[src/rtl/seg7_pkg.sv]
// -----------------------------------------------------------------------------
// seg7_pkg
// Shared definitions for the 7-segment forward decoder and the inverse
// scan decoder:
//   - SEG_W / seg7_t : segment bus width and bit order {g,f,e,d,c,b,a}
//   - SEG7_TABLE     : active-low segment patterns for hex digits 0-F
//   - ST_LOST/TRACK  : scan decoder state encoding
//   - hex_to_seg()   : forward lookup, nibble -> segment pattern
// -----------------------------------------------------------------------------
package seg7_pkg;

  localparam int unsigned SEG_W = 7;

  // Segment lines as they appear on the cathode bus, MSB first.
  typedef struct packed {
    logic g;
    logic f;
    logic e;
    logic d;
    logic c;
    logic b;
    logic a;
  } seg7_t;

  localparam logic [0:0] ST_LOST  = 1'b0;
  localparam logic [0:0] ST_TRACK = 1'b1;

  // Active-low cathode patterns, index = hex value.
  localparam logic [SEG_W-1:0] SEG7_TABLE [16] = '{
    7'h40, 7'h79, 7'h24, 7'h30,
    7'h19, 7'h12, 7'h02, 7'h78,
    7'h00, 7'h10, 7'h08, 7'h03,
    7'h46, 7'h21, 7'h06, 7'h0E
  };

  function automatic logic [SEG_W-1:0] hex_to_seg(input logic [3:0] nib);
    return SEG7_TABLE[nib];
  endfunction

endpackage

[src/rtl/seg7_pattern_to_hex.sv]
// -----------------------------------------------------------------------------
// seg7_pattern_to_hex
// Combinational inverse of the hex-to-segment table.
//   pattern : active-low segment pattern {g,f,e,d,c,b,a}
//   nibble  : hex value whose pattern matches (0 when no match)
//   valid   : pattern is one of the 16 table entries
// -----------------------------------------------------------------------------
module seg7_pattern_to_hex
  import seg7_pkg::*;
(
  input  logic [SEG_W-1:0] pattern,
  output logic [3:0]       nibble,
  output logic             valid
);

  always_comb begin
    nibble = '0;
    valid  = 1'b0;
    for (int unsigned i = 0; i < 16; i++) begin
      if (pattern == SEG7_TABLE[i]) begin
        nibble = 4'(i);
        valid  = 1'b1;
      end
    end
  end

endmodule

[src/rtl/seg7_scan_decoder.sv]
// -----------------------------------------------------------------------------
// seg7_scan_decoder
// Watches the anode/cathode lines of a multiplexed 7-segment display and
// rebuilds the hex digit shown on each position.
//   clk, rst     : clock, synchronous active-high reset
//   an           : digit enables, active-low, bit i = digit i
//   seg          : cathodes, active-low, {g,f,e,d,c,b,a}
//   digits       : decoded nibbles, digit i at [4i+3:4i]
//   digit_valid  : digit i committed since reset / loss
//   err          : last dwell on digit i carried an unknown pattern
//   update       : one-cycle pulse per commit
//   frame_done   : one-cycle pulse once every digit has committed
//   lost         : high while no scanning is observed
// -----------------------------------------------------------------------------
module seg7_scan_decoder
  import seg7_pkg::*;
#(
  parameter int unsigned NUM_DIGITS     = 4,
  parameter int unsigned STABLE_CYCLES  = 4,
  parameter int unsigned TIMEOUT_CYCLES = 65536
) (
  input  logic                    clk,
  input  logic                    rst,
  input  logic [NUM_DIGITS-1:0]   an,
  input  logic [SEG_W-1:0]        seg,
  output logic [4*NUM_DIGITS-1:0] digits,
  output logic [NUM_DIGITS-1:0]   digit_valid,
  output logic [NUM_DIGITS-1:0]   err,
  output logic                    update,
  output logic                    frame_done,
  output logic                    lost
);

  localparam int unsigned CNT_W  = $clog2(STABLE_CYCLES + 1);
  localparam int unsigned IDLE_W = $clog2(TIMEOUT_CYCLES + 1);
  localparam logic [CNT_W-1:0]  CNT_FULL  = CNT_W'(STABLE_CYCLES);
  localparam logic [IDLE_W-1:0] IDLE_LAST = IDLE_W'(TIMEOUT_CYCLES - 1);

  // Input sample and the sample before it
  logic [NUM_DIGITS-1:0] an_q, an_d;
  logic [NUM_DIGITS-1:0] an_prev_q, an_prev_d;
  seg7_t                 seg_q, seg_d;
  seg7_t                 seg_prev_q, seg_prev_d;

  // Stability tracking
  logic [CNT_W-1:0] cnt_q, cnt_d;
  logic             committed_q, committed_d;
  logic             sample_same;
  logic             one_low;
  logic             commit;

  // Captured display state
  logic [4*NUM_DIGITS-1:0] digits_q, digits_d;
  logic [NUM_DIGITS-1:0]   valid_q, valid_d;
  logic [NUM_DIGITS-1:0]   err_q, err_d;
  logic [NUM_DIGITS-1:0]   seen_q, seen_d;
  logic                    update_q, update_d;
  logic                    frame_done_q, frame_done_d;

  // Scan supervision
  logic [0:0]        state_q, state_d;
  logic [IDLE_W-1:0] idle_q, idle_d;

  logic [3:0] dec_nibble;
  logic       dec_valid;

  seg7_pattern_to_hex u_dec (
    .pattern (seg_q),
    .nibble  (dec_nibble),
    .valid   (dec_valid)
  );

  // Sampling and stability counter. The counter looks at the registered
  // sample against the one before it, so a value stable at the pins from
  // edge k reaches a full count at edge k+STABLE_CYCLES.
  always_comb begin
    an_d       = an;
    seg_d      = seg;
    an_prev_d  = an_q;
    seg_prev_d = seg_q;

    sample_same = (an_q == an_prev_q) && (seg_q == seg_prev_q);
    one_low     = ($countones(~an_q) == 1);

    if (!sample_same) begin
      cnt_d = CNT_W'(1);
    end else if (cnt_q != CNT_FULL) begin
      cnt_d = cnt_q + CNT_W'(1);
    end else begin
      cnt_d = cnt_q;
    end

    commit = sample_same && (cnt_d == CNT_FULL) && !committed_q && one_low;

    if (!sample_same) begin
      committed_d = 1'b0;
    end else begin
      committed_d = committed_q | commit;
    end
  end

  // Commit, seen-mask and timeout handling
  always_comb begin
    digits_d     = digits_q;
    valid_d      = valid_q;
    err_d        = err_q;
    seen_d       = seen_q;
    update_d     = commit;
    frame_done_d = 1'b0;
    state_d      = state_q;
    idle_d       = idle_q;

    // A full mask is cleared here; a commit in the same cycle is applied
    // below, so it lands in the fresh mask.
    if (&seen_q) begin
      frame_done_d = 1'b1;
      seen_d       = '0;
    end

    for (int unsigned i = 0; i < NUM_DIGITS; i++) begin
      if (commit && !an_q[i]) begin
        seen_d[i] = 1'b1;
        if (dec_valid) begin
          digits_d[4*i +: 4] = dec_nibble;
          valid_d[i]         = 1'b1;
          err_d[i]           = 1'b0;
        end else begin
          err_d[i] = 1'b1;
        end
      end
    end

    // Commit takes priority over an expiring idle count.
    if (commit) begin
      state_d = ST_TRACK;
      idle_d  = '0;
    end else if (state_q == ST_TRACK) begin
      if (idle_q == IDLE_LAST) begin
        state_d = ST_LOST;
        idle_d  = '0;
        valid_d = '0;
        err_d   = '0;
        seen_d  = '0;
      end else begin
        idle_d = idle_q + IDLE_W'(1);
      end
    end
  end

  always_ff @(posedge clk) begin
    if (rst) begin
      an_q         <= '1;
      an_prev_q    <= '1;
      seg_q        <= '1;
      seg_prev_q   <= '1;
      cnt_q        <= '0;
      committed_q  <= 1'b0;
      digits_q     <= '0;
      valid_q      <= '0;
      err_q        <= '0;
      seen_q       <= '0;
      update_q     <= 1'b0;
      frame_done_q <= 1'b0;
      state_q      <= ST_LOST;
      idle_q       <= '0;
    end else begin
      an_q         <= an_d;
      an_prev_q    <= an_prev_d;
      seg_q        <= seg_d;
      seg_prev_q   <= seg_prev_d;
      cnt_q        <= cnt_d;
      committed_q  <= committed_d;
      digits_q     <= digits_d;
      valid_q      <= valid_d;
      err_q        <= err_d;
      seen_q       <= seen_d;
      update_q     <= update_d;
      frame_done_q <= frame_done_d;
      state_q      <= state_d;
      idle_q       <= idle_d;
    end
  end

  assign digits      = digits_q;
  assign digit_valid = valid_q;
  assign err         = err_q;
  assign update      = update_q;
  assign frame_done  = frame_done_q;
  assign lost        = (state_q == ST_LOST);

endmodule

[config.mk]
export PLATFORM = asap7
export DESIGN_NAME = seg7_scan_decoder
export DESIGN_NICKNAME = d
export VERILOG_FILES = /design/src/rtl/seg7_pkg.sv /design/src/rtl/seg7_pattern_to_hex.sv /design/src/rtl/seg7_scan_decoder.sv
export SDC_FILE = /design/constraint.sdc
export NUM_CORES = 1
export LEC_CHECK = 0
export ABC_CLOCK_PERIOD_IN_PS = 370
export BUFFER_PORTS_ARGS = -buffer_cell BUFx2_ASAP7_75t_R
export CAP_MARGIN = 20
export CORE_MARGIN = 2.5
export CORE_UTILIZATION = 31
export CORNER = BC
export CTS_BUF_LIST = BUFx2_ASAP7_75t_R
export CTS_CLUSTER_DIAMETER = 40
export DETAILED_ROUTE_END_ITERATION = 12
export PLACE_DENSITY = 0.49
export SLEW_MARGIN = 5
export SYNTH_ARGS = -nofsm -noshare
export SYNTH_HDL_FRONTEND = slang
export SYNTH_SLANG_ARGS = --single-unit
[constraint.sdc]
# times in ps, capacitances in fF
create_clock -name clk -period 370 [get_ports clk]
set_input_delay 55.5 -clock clk [delete_from_list [all_inputs] [get_ports clk]]
set_output_delay 55.5 -clock clk [all_outputs]
set_load 0.5 [all_outputs]
## Yosys cells after proc, flatten, opt, wreduce, memory -nomap -nowiden

Index checks and enable logic that the tools add are counted.
W data, S select, Z words.

- Input bits: 13
- Register bits after elaboration: 74

- Mux-type cells: 65
- Bitwise logic cells: 4
- Equality and inequality tests: 21
- Add/subtract/negate cells: 5
- Reductions and logical operators: 21

Operators by type and width:

| kind | count |
|---|---|
| $mux W4 | 18 |
| $mux W1 | 38 |
| $eq A7 B7 Y1 const B | 4 |
| $eq A7 B5 Y1 const B | 3 |
| $eq A7 B6 Y1 const B | 3 |
| $mux W3 | 6 |
| $add A17 B1 Y17 const B | 1 |
| $eq A17 B16 Y1 const B | 1 |
| $mux W17 | 1 |
| $eq A7 B2 Y1 const B | 2 |
| $eq A7 B4 Y1 const B | 2 |
| $logic_and A1 B1 Y1 | 8 |
| $reduce_and A2 Y1 | 4 |
| $eq A7 B3 Y1 const B | 1 |
| $eq A7 B7 Y1 | 1 |
| $logic_not A7 Y1 | 1 |
| $logic_not A1 Y1 | 5 |
| $add A1 B1 Y2 | 2 |
| $eq A4 B4 Y1 | 1 |
| $mux W2 | 2 |
| $not A4 Y4 | 1 |
| $reduce_and A4 Y1 | 1 |
| $reduce_or A2 Y1 | 2 |
| $add A2 B2 Y3 | 1 |
| other kinds (6) | 7 |

## Longest topological paths before layout

Gate-level depths: netlist (run 1).

- Depth after elaboration: 22
- Gate-level depth with buffers: 9
- Mapped depth without buffers: 7

## Modules after synthesis

From an unflattened synthesis (run 1), not the netlist that was laid out.

- Cells, all modules: 351
- Area, all modules: 47.341 µm²

By module, submodules not included:

| module | area each (µm²) | cells an instance | times used |
|---|---|---|---|
| seg7_scan_decoder | 42.996 | 306 | 1 |
| seg7_pattern_to_hex | 4.345 | 45 | 1 |

## Worst setup path after synthesis (run 1)

Ideal clock, no wire load.

- Path kind: register to register
- From: reg state_q
- To: reg err_q[1], in the netlist err[1]
- Path slack: 104.1 ps
- Stages on the path, launching flop included: 9
- Path buffers: 1
- Clock period less this slack: 265.9 ps
- Library setup time: 10.1 ps
- Data arrival time: 255.8 ps
- Required time: 359.9 ps
- Cells stage by stage: DFFHQNx1 OR3x2 OR3x2 OR5x1 OR3x1 OR2x2 OA21x2 BUFx6f OA211x2

- Cells in the longest elaborated chain, start to end: 2

Ends and longest elaborated chain:

| what | RTL line | text |
|---|---|---|
| from (decl) | seg7_scan_decoder.sv:61 | `logic [0:0] state_q, state_d;` |
| from (signal assigned) | seg7_scan_decoder.sv:179 | `state_q <= state_d;` |
| $mux W4 | seg7_scan_decoder.sv:137 | `end else if (state_q == ST_TRACK) begin` |
| $mux W4 | seg7_scan_decoder.sv:134 | `if (commit) begin` |
| to (signal assigned) | seg7_scan_decoder.sv:175 | `err_q <= err_d;` |
| to (decl) | seg7_scan_decoder.sv:55 | `logic [NUM_DIGITS-1:0] err_q, err_d;` |

Every way passes these cells.
A chain may end at the register's enable or synchronous reset.

## Worst setup path after layout (run 1)

- From: reg seg_q, in the netlist seg_prev_d[0]
- To: reg valid_q[1], in the netlist digit_valid[1]

- Cells in the longest elaborated chain, start to end: 22
- Elaborated cells between the ends (all ways): 45

Ends and longest elaborated chain:

| what | RTL line | text |
|---|---|---|
| from (decl) | seg7_scan_decoder.sv:42 | `seg7_t seg_q, seg_d;` |
| from (signal assigned) | seg7_scan_decoder.sv:169 | `seg_q <= seg_d;` |
| $eq A7 B7 Y1 | seg7_pattern_to_hex.sv:20 | `if (pattern == SEG7_TABLE[i]) begin` |
| $mux W1 (16 in series) | seg7_pattern_to_hex.sv:20 |  |
| $mux W1 | seg7_scan_decoder.sv:123 | `if (dec_valid) begin` |
| $mux W1 | seg7_scan_decoder.sv:121 | `if (commit && !an_q[i]) begin` |
| $mux W4 | seg7_scan_decoder.sv:138 | `if (idle_q == IDLE_LAST) begin` |
| $mux W4 | seg7_scan_decoder.sv:137 |  |
| $mux W4 (*) | seg7_scan_decoder.sv:134 |  |
| to (signal assigned) | seg7_scan_decoder.sv:174 | `valid_q <= valid_d;` |
| to (decl) | seg7_scan_decoder.sv:54 | `logic [NUM_DIGITS-1:0] valid_q, valid_d;` |

Every way passes the cells marked *; elsewhere a longest branch is shown, timed or not.

==> results.tsv, run 1 <==
stage	metric	value	unit
status	status	complete, no violations	
route	M3 wire length	410	um
cts	Hold Buf Count CTS	0	
die	# IOs	40	
global_route	total global routing overflow	0	
route	DRC viols	0	
cells_and_area	share of cells above drive strength 1	0.3184	
placement	GPL Wtd Cong	0.5053	
setup_path	crit path capture type	register	
yosys	Post-Syn Nets	379	
die	DIE HEIGHT	17.63	um
cts	CTS max path bufs	2	
global_route	first-pass GRT wire length	1444	um
cells_and_area	area occupied by multi-input gates	24.52	um^2
route	drt wl/cell	1.848	um
cells_and_area	Area growth, synth to finish	10.59	%
cells_and_area	Net count, final	412	
pwr	NetSw	128.0	uW
yosys	top-area cell type share of the netlist area	0.4364	
die	Die Wd	17.63	um
global_route	total track usage	0.03700	
route	Iter 0 DRT Violations	52	
cts	Post-CTS Resized	0	
timing	Slew HR	0.6026	
timing	Final WS setup	83.03	ps
yosys	synth cell count leaders	DFFHQNx1, INVx1, NAND2x1	
setup_path	Worst EP required	410	ps
setup_path	Worst Path Max Fanout	13	
setup_path	startpoint types	register	
placement	pre-CTS setup slack	81.47	ps
die	Placement Rows	46	
pwr	Pwr Total	488.3	uW
cts	postcts setup bufs	0	
die	core area	156.3	um^2
route	WL final	913	um
pwr	Leak	34.21	nW
route	drt first pass iters	4	
pwr	part of the power in registers	0.637	
yosys	top_reg_cell synth	DFFHQNx1	
timing	final hold violations	0	
cts	Clock Latency Late Sink	48	ps
timing	Fmax	3.485	GHz
worst_hold_path	Hold Crit Class	in -> reg	
run	total of max-cap violations	0	
yosys	Seq cells post-synth	74	
yosys	dominant cell type by area after synthesis	DFFHQNx1	
yosys	dominant cells by area after synthesis	DFFHQNx1, NAND2x1, AND3x1	
timing	Final Cycle Share	0.7756	
timing	clk_skew	4.941	ps
pwr	Comb pwr share	0.070	
setup_path	R2R depth	7	
timing	fin crit period	287.0	ps
route	via/cell ratio	6.176	
cts	TritonCTS sink count	74	
timing	Max Slew Vio Count	0	
setup_path	CP max stage delay	71	ps
pwr	P per Cell Area	8931	nW/um^2
yosys	cell area after synthesis	49.44	um^2
yosys	Distinct cells, synth	33	
yosys	sequential share of the synthesized area	0.4364	
setup_path	critical path arrival	327	ps
setup_path	worst-path cell with the longest stage delay	DFFHQNx1	
placement	I/O Buffers	39	
setup_path	crit path cell chain	INVx1, OR5x1, OA211x2, NAND2x1, OR3x1, AND3x1, OA21x2	
pwr	Internal	360.3	uW
worst_hold_path	WHS Path Cells	2	
yosys	Synth Warn #	1	
cts	TritonCTS clock tree	built	
yosys	ys async rst share	0	
route	routed wl M4	61	um
yosys	top-count cell post-synth	DFFHQNx1	
cts	clock-pin slew on the worst setup and hold paths	26	ps
die	initial core utilization	0.3164	
timing	WHS	19.24	ps
cts	Num CTS Buffers	9	
cells_and_area	sequential cell area	21.58	um^2
timing	Setup TNS Final	0	ps
pwr	clock power share	0.293	
die	Die Area	310.7	um^2
cts	Max H-tree Level	3	
pwr	worst vdd ir	1.566	mV
timing	final setup fails	0	
yosys	Avg Cell Area, Syn	0.1351	um^2
route	WL M2	419	um
global_route	largest net degree at the start of global routing	25	
placement	dpl hpwl	681.5	um
cells_and_area	FILL cells	732	
cts	Clock Root Buffer	BUFx2	
route	Via Count	3051	
global_route	vias in the first global route	2854	
setup_path	Crit Path Class	reg -> reg	
timing	Least-Margin Pin Slew	127.2	ps
pwr	switch share	0.2621	
cells_and_area	Inserted Diodes	0	
timing	RSZ-0062 raised after global routing	no	
yosys	Synth Instances	366	
route	post-route ant nets	0	
==> cell type report <==
class | count | share of cell area
multi-input combinational | 231 | 0.4485
timing repair buffer | 42 | 0.05680
clock inverter | 4 | 0.004800
sequential | 74 | 0.3947
clock buffer | 10 | 0.01333
inverter | 41 | 0.03280
tap | 92 | 0.04907
==> worst max-delay path, delay by kind of cell (launching register included) <==
family	cells	cell delay (ps)
AND/OR/NAND/NOR	4	129
flip-flops	1	71
AO/OA/AOI/OAI	2	52
buffers and inverters	1	24
==> cells by family (layout without fill, tap and decap cells) <==
logic type | Yosys count | in the layout | synth area share
buffers and inverters | 61 | 97 | 0.06753
AND/OR/NAND/NOR | 161 | 161 | 0.3155
XOR/XNOR | 15 | 15 | 0.04866
AO/OA/AOI/OAI | 55 | 55 | 0.1318
flip-flops | 74 | 74 | 0.4364
==> state kept, by name (all words and copies together), names as in the netlist <==
name and flops:
seen_q 4, digit_valid 4, an_prev_q 4, an_prev_d 4, idle_q 17, seg_prev_q 7
cnt_q 3, err 4, seg_prev_d 7, update 1, committed_q 1, digits 16
state_q 1, frame_done 1
==> per-stage QoR <==
step,instance area (um^2),util,std cells
3_3_place_gp,53.68,0.3435,480
4_1_cts,54.68,0.3499,494
6_report,54.68,0.3499,494
5_1_grt,54.68,0.3499,494
2_1_floorplan,49.44,-,366
3_5_place_dp,53.68,0.3435,480
==> routing by layer <==
layer | share of wire | GRT usage | vias up
M7 | 0 | 0 | -
M6 | 0 | 0 | 0
M5 | 0.024 | 0.01380 | 0
M4 | 0.067 | 0.01494 | 31
M3 | 0.45 | 0.06599 | 96
M2 | 0.46 | 0.08614 | 1628
M1 | - | - | 1296
==> placed cells by master, fill, tap and decap left out, types with 7 or more instances in the layout <==
master and n:
OR3x1 12, INVx1 41, NOR3x1 10, NAND2x1 34, OR2x2 14, OA211x2 8, BUFx2 49, AND4x1 9
DFFHQNx1 74, AND2x2 9, OR5x1 7, AND3x1 32, XNOR2x2 12, NOR2x1 18, OA21x2 13, AO21x1 15
==> power by group through the flow <==
stage          Combinational, mW  Sequential [mW]  Clock, mW
3_3_place_gp              0.0345            0.323          0
3_5_place_dp              0.0345            0.323          0
2_1_floorplan             0.0364            0.317          0
5_1_grt                   0.0361            0.312      0.157
6_report                  0.0342            0.311      0.143
4_1_cts                   0.0345            0.311      0.149
==> final timing paths <==
check | startpoint | to | slack (ps)
worst max register to register | seg_prev_d[0] | digit_valid[1] | 83
worst min-delay path | seg[0] | seg_prev_d[0] | 19
worst max-delay path | seg_prev_d[0] | digit_valid[1] | 83
worst min register to register | idle_q[16] | idle_q[16] | 44
Power figures use the tool's default switching activity.
==> inputs of run 2 (changes only) <==
Settings changed: ABC_CLOCK_PERIOD_IN_PS 370 to 270.
Clock period 370 ps to 270 ps, I/O delays scaled along.
==> results.tsv, run 2 (synthesis results as in run 1) <==
stage	metric	value	unit	change
status	status	complete, no violations		
timing	clk_skew	4.967	ps	+0.02563 ps
placement	placed insts	502		+4.6%
pwr	switch share	0.2778		+0.01570
route	post-route ant nets	0		unchanged
pwr	Leak	37.20	nW	+8.7%
pwr	part of the power in registers	0.602		-0.035
cells_and_area	Largest register FFs	17		unchanged
placement	dpl hpwl	723.9	um	+6.2%
cts	Post-CTS Resized	0		unchanged
route	drt first pass iters	2		-2
timing	Final Cycle Share	0.9527		+0.1771
timing	final setup fails	0		unchanged
pwr	Internal	509.2	uW	+41%
die	# IOs	40		unchanged
pwr	Comb pwr share	0.080		+0.010
placement	GPL Wtd Cong	0.5115		+1.2%
pwr	clock power share	0.318		+0.025
setup_path	Worst Path Max Fanout	12		-1
cts	Clock Root Buffer	BUFx2		
die	Placement Rows	46		unchanged
setup_path	crit path capture type	register		
setup_path	Crit Path Class	reg -> reg		
placement	I/O Buffers	39		unchanged
pwr	NetSw	195.8	uW	+53%
cells_and_area	Layout Cells excl Fill	528		+6.9%
cells_and_area	Inserted Diodes	0		unchanged
timing	Fmax	3.888	GHz	+12%
global_route	vias in the first global route	3036		+6.4%
timing	fin crit period	257.2	ps	-29.74 ps
route	drt wl/cell	1.775	um	-4.0%
global_route	largest net degree at the start of global routing	20		-20%
die	initial core utilization	0.3164		unchanged
die	Die Wd	17.63	um	unchanged
cts	TritonCTS clock tree	built		
cts	Clock Latency Late Sink	49	ps	about the same
worst_hold_path	Hold Crit Class	in -> reg		
cts	CTS max path bufs	2		unchanged
global_route	first-pass GRT wire length	1495	um	+3.5%
run	total of max-cap violations	0		unchanged
cells_and_area	share of cells above drive strength 1	0.3716		+0.05315
cells_and_area	FILL cells	740		+1.1%
die	DIE HEIGHT	17.63	um	unchanged
route	DRC viols	0		unchanged
setup_path	startpoint types	register		
timing	Least-Margin Pin Slew	83.04	ps	-44.14 ps
setup_path	critical path arrival	305	ps	-22 ps
die	core area	156.3	um^2	unchanged
route	WL M2	417	um	-0.48%
setup_path	CP delay by family, top	simple AND/OR/NAND/NOR gates		
cts	Max H-tree Level	3		unchanged
setup_path	CP max stage delay	48	ps	-23 ps
route	via/cell ratio	6.027		-2.4%
cells_and_area	most flop-heavy register	idle_q		
route	routed wl M4	73	um	+20%
cells_and_area	Net count, final	444		+7.8%
cts	Num CTS Buffers	9		unchanged
timing	Setup TNS Final	0	ps	unchanged
cells_and_area	Area growth, synth to finish	16.57	%	
route	Iter 0 DRT Violations	63		+21%
setup_path	CP bufs+invs	0		-1
global_route	total global routing overflow	0		unchanged
timing	RSZ-0062 raised after global routing	no		
cells_and_area	cell area after layout	57.63	um^2	+5.4%
global_route	total track usage	0.03824		+0.001235
cts	clock-pin slew on the worst setup and hold paths	28	ps	+2 ps
timing	Slew HR	0.7405		+0.1379
setup_path	worst-path cell with the longest stage delay	DFFHQNx1		
timing	Max Slew Vio Count	0		unchanged
die	Die Area	310.7	um^2	unchanged
setup_path	crit path cell chain	OR4x2, OR3x2, OR5x1, OR3x1, OR2x2, OA21x2, OA211x2		
cells_and_area	commonest non-fill, non-tap cell in the layout	DFFHQNx1		
route	M3 wire length	424	um	+3.4%
route	Via Count	3182		+4.3%
pwr	Pwr Total	705.0	uW	+44%
cells_and_area	commonest cells after routing, fill and taps aside	DFFHQNx1, BUFx2, INVx1		
timing	final hold violations	0		unchanged
setup_path	Worst EP required	318	ps	-93 ps
route	WL final	937	um	+2.6%
pwr	P per Cell Area	12230	nW/um^2	+37%
pwr	worst vdd ir	2.490	mV	+59%
cts	TritonCTS sink count	74		unchanged
placement	dpl cell area	55.67	um^2	+3.7%
[run 2: changes by cell type in the layout (fill, tap and decap cells not counted), sizes merged]
| cell | delta |
|---|---|
| BUF | +32 |
| INV | +2 |
[run 2: timing repair]
action | in CTS | in global routing
hold endpoints to repair | 3 | 7
setup buffers | 0 | 0
hold buffers | 3 | 7
[run 2: layout make-up]
cell class                      count  area, um^2  area share
Multi-Input combinational cell    231       24.52      0.4255
Sequential cell                    74       21.58      0.3744
Timing Repair Buffer               74       5.817      0.1009
Tap cell                           92       2.683     0.04655
Inverter                           41       1.793     0.03112
Clock buffer                       10      0.7290     0.01265
Clock inverter                      6      0.5103    0.008854
[run 2: layer usage]
| metal | share of wire | GRT usage | up-vias |
|---|---|---|---|
| M1 | - | - | 1362 |
| M2 | 0.45 | 0.08625 | 1675 |
| M3 | 0.45 | 0.06989 | 116 |
| M4 | 0.078 | 0.01660 | 29 |
| M5 | 0.023 | 0.01394 | 0 |
| M6 | 0 | 0 | 0 |
| M7 | 0 | 0 | - |
[run 2: path summary, 6_finish.rpt]
check,start,end,slack (ps),depth (start not counted)
hold reg to reg,seg_prev_d[4],seg_prev_q[4],42,1
setup reg to reg,idle_q[2],err[1],13,7
setup / recovery,idle_q[2],err[1],13,7
hold / removal,an[1],an_prev_d[1],6,2
[run 2: through the flow]
step	utilization	setup WS [ps]	hold slack, ps
after floorplan	-	4.056	41.07
after global placement	0.3562	11.23	41.23
after detailed placement	0.3562	9.545	41.55
after CTS	0.3656	11.01	0.5814
after global routing	0.3688	2.976	0.4176
final	0.3688	12.77	5.601
[run 2: worst reg2reg max path, stage by stage (launching register included)]
cell and delay (ps):
DFFHQNx1 48, OR4x2 37, OR3x2 30, OR5x1 37
OR3x1 26, OR2x2 18, OA21x2 27, OA211x2 34
[run 2: power by group through the flow]
stage          registers (mW)  logic, mW  clock network (mW)
2_1_floorplan           0.435     0.0499                   0
4_1_cts                 0.425     0.0550               0.232
3_5_place_dp            0.441     0.0540                   0
5_1_grt                 0.425     0.0596               0.244
6_report                0.424     0.0566               0.224
3_3_place_gp            0.441     0.0539                   0
==> inputs of run 3 (changes only) <==
Settings changed: BUFFER_PORTS_ARGS -buffer_cell BUFx2_ASAP7_75t_R to -buffer_cell BUFx4_ASAP7_75t_R.
==> results.tsv, run 3 (synthesis results as in run 1) <==
stage	metric	value	unit	change
status	status	complete, no violations		
timing	RSZ-0062 raised after global routing	no		
route	via/cell ratio	6.006		-0.34%
timing	clk_skew	4.228	ps	-0.7389 ps
route	drt first pass iters	2		unchanged
die	Placement Rows	46		unchanged
cells_and_area	commonest non-fill, non-tap cell in the layout	DFFHQNx1		
worst_hold_path	Hold Crit Class	in -> reg		
timing	final hold violations	0		unchanged
route	WL final	917	um	-2.1%
route	post-route ant nets	0		unchanged
pwr	worst vdd ir	2.548	mV	+2.4%
setup_path	Worst Path Max Fanout	12		unchanged
cells_and_area	Inserted Diodes	0		unchanged
global_route	vias in the first global route	2988		-1.6%
placement	I/O Buffers	39		unchanged
placement	GPL Wtd Cong	0.5030		-1.7%
timing	Max Slew Vio Count	0		unchanged
cts	Clock Root Buffer	BUFx2		
setup_path	crit path capture type	register		
timing	Setup TNS Final	0	ps	unchanged
die	DIE HEIGHT	17.63	um	unchanged
cts	Num CTS Buffers	9		unchanged
cts	TritonCTS clock tree	built		
cts	Hold Buf Count CTS	0		-3
cts	CTS max path bufs	2		unchanged
timing	fin crit period	259.7	ps	+2.428 ps
placement	pre-CTS setup slack	5.692	ps	-3.853 ps
cells_and_area	Final Util	0.3713		+0.002519
route	Via Count	3111		-2.2%
timing	Final Cycle Share	0.9617		+0.008991
cells_and_area	most flop-heavy register	idle_q		
timing	Fmax	3.851	GHz	-0.94%
cells_and_area	Largest register FFs	17		unchanged
global_route	largest net degree at the start of global routing	21		+5.0%
cells_and_area	cell area after layout	58.03	um^2	+0.68%
global_route	total global routing overflow	0		unchanged
route	drt wl/cell	1.770	um	-0.25%
cells_and_area	Area growth, synth to finish	17.37	%	
cts	TritonCTS sink count	74		unchanged
run	total of max-cap violations	0		unchanged
cts	Clock Latency Late Sink	48	ps	about the same
cts	Max H-tree Level	3		unchanged
setup_path	startpoint types	register		
cells_and_area	Net count, final	435		-2.0%
setup_path	critical path arrival	307	ps	+2 ps
placement	dpl cell area	56.89	um^2	+2.2%
cells_and_area	commonest cells after routing, fill and taps aside	DFFHQNx1, INVx1, BUFx4		
setup_path	R2R setup slack	10	ps	-2 ps
die	core area	156.3	um^2	unchanged
timing	Least-Margin Pin Slew	68.56	ps	-14.48 ps
die	Die Area	310.7	um^2	unchanged
timing	final setup fails	0		unchanged
route	DRC viols	0		unchanged
die	Die Wd	17.63	um	unchanged
placement	dpl hpwl	714.9	um	-1.2%
die	# IOs	40		unchanged
timing	Final WS setup	10.34	ps	-2.428 ps
cells_and_area	share of cells above drive strength 1	0.3592		-0.01240
setup_path	Worst EP required	317	ps	about the same
cts	clock-pin slew on the worst setup and hold paths	28	ps	about the same
die	initial core utilization	0.3164		unchanged
pwr	Leak	38.22	nW	+2.7%
pwr	P per Cell Area	11780	nW/um^2	-3.7%
route	Iter 0 DRT Violations	51		-19%
global_route	first-pass GRT wire length	1457	um	-2.5%
timing	Slew HR	0.7857		+0.04524
setup_path	Crit Path Class	reg -> reg		
global_route	total track usage	0.03746		-0.0007764
## run 3: cell type report
type                            instances  area (um^2)
Multi-Input combinational cell        231        24.58
Inverter                               41        1.793
Timing Repair Buffer                   65        6.313
Tap cell                               92        2.683
Clock inverter                          6       0.4228
Fill cell                             764        98.24
Clock buffer                            9       0.6561
Sequential cell                        74        21.58
## run 3: worst paths after layout
path / endpoint / cells after the start / from
max: err[1] / 7 / idle_q[4]
min: seg_prev_d[5] / 2 / seg[5]
max reg2reg: err[1] / 7 / idle_q[4]
min reg2reg: seg_prev_q[4] / 1 / seg_prev_d[4]
## run 3: per-stage QoR
| stage | total power, mW | instances | hold WS, ps |
|---|---|---|---|
| finish | 0.6836 | 518 | 9.422 |
| global route | 0.7067 | 518 | 4.062 |
| CTS | 0.6914 | 518 | 6.416 |
| detailed placement | 0.4977 | 503 | 42.20 |
| global placement | 0.4979 | 503 | 41.89 |
| floorplan | 0.4850 | 366 | 41.07 |
## run 3: report_power, final
| group | total (mW) | internal, mW | switching (mW) |
|---|---|---|---|
| Sequential | 0.421 | 0.414 | 0.00625 |
| Clock | 0.203 | 0.0549 | 0.148 |
| Combinational | 0.0603 | 0.0308 | 0.0295 |
## run 3: worst max-delay path, cell delays in order, from the launching register on
cell      delay, ps
DFFHQNx1         47
OR4x2            38
OR3x2            30
OR5x1            37
OR3x1            26
OR2x2            18
OA21x2           27
OA211x2          34
## run 3: metal layers
layer | share of wire | wire [um] | GRT usage
M2 | 0.44 | 401 | 0.08086
M3 | 0.46 | 418 | 0.06959
M4 | 0.076 | 70 | 0.01750
M5 | 0.028 | 26 | 0.01512
M6 | 0 | 0 | 0
M7 | 0 | 0 | 0
## run 3: repair_timing
item,4_1_cts,5_1_grt
gates resized for setup,0,1
setup buffers,0,0
endpoints found under the setup margin,0,2
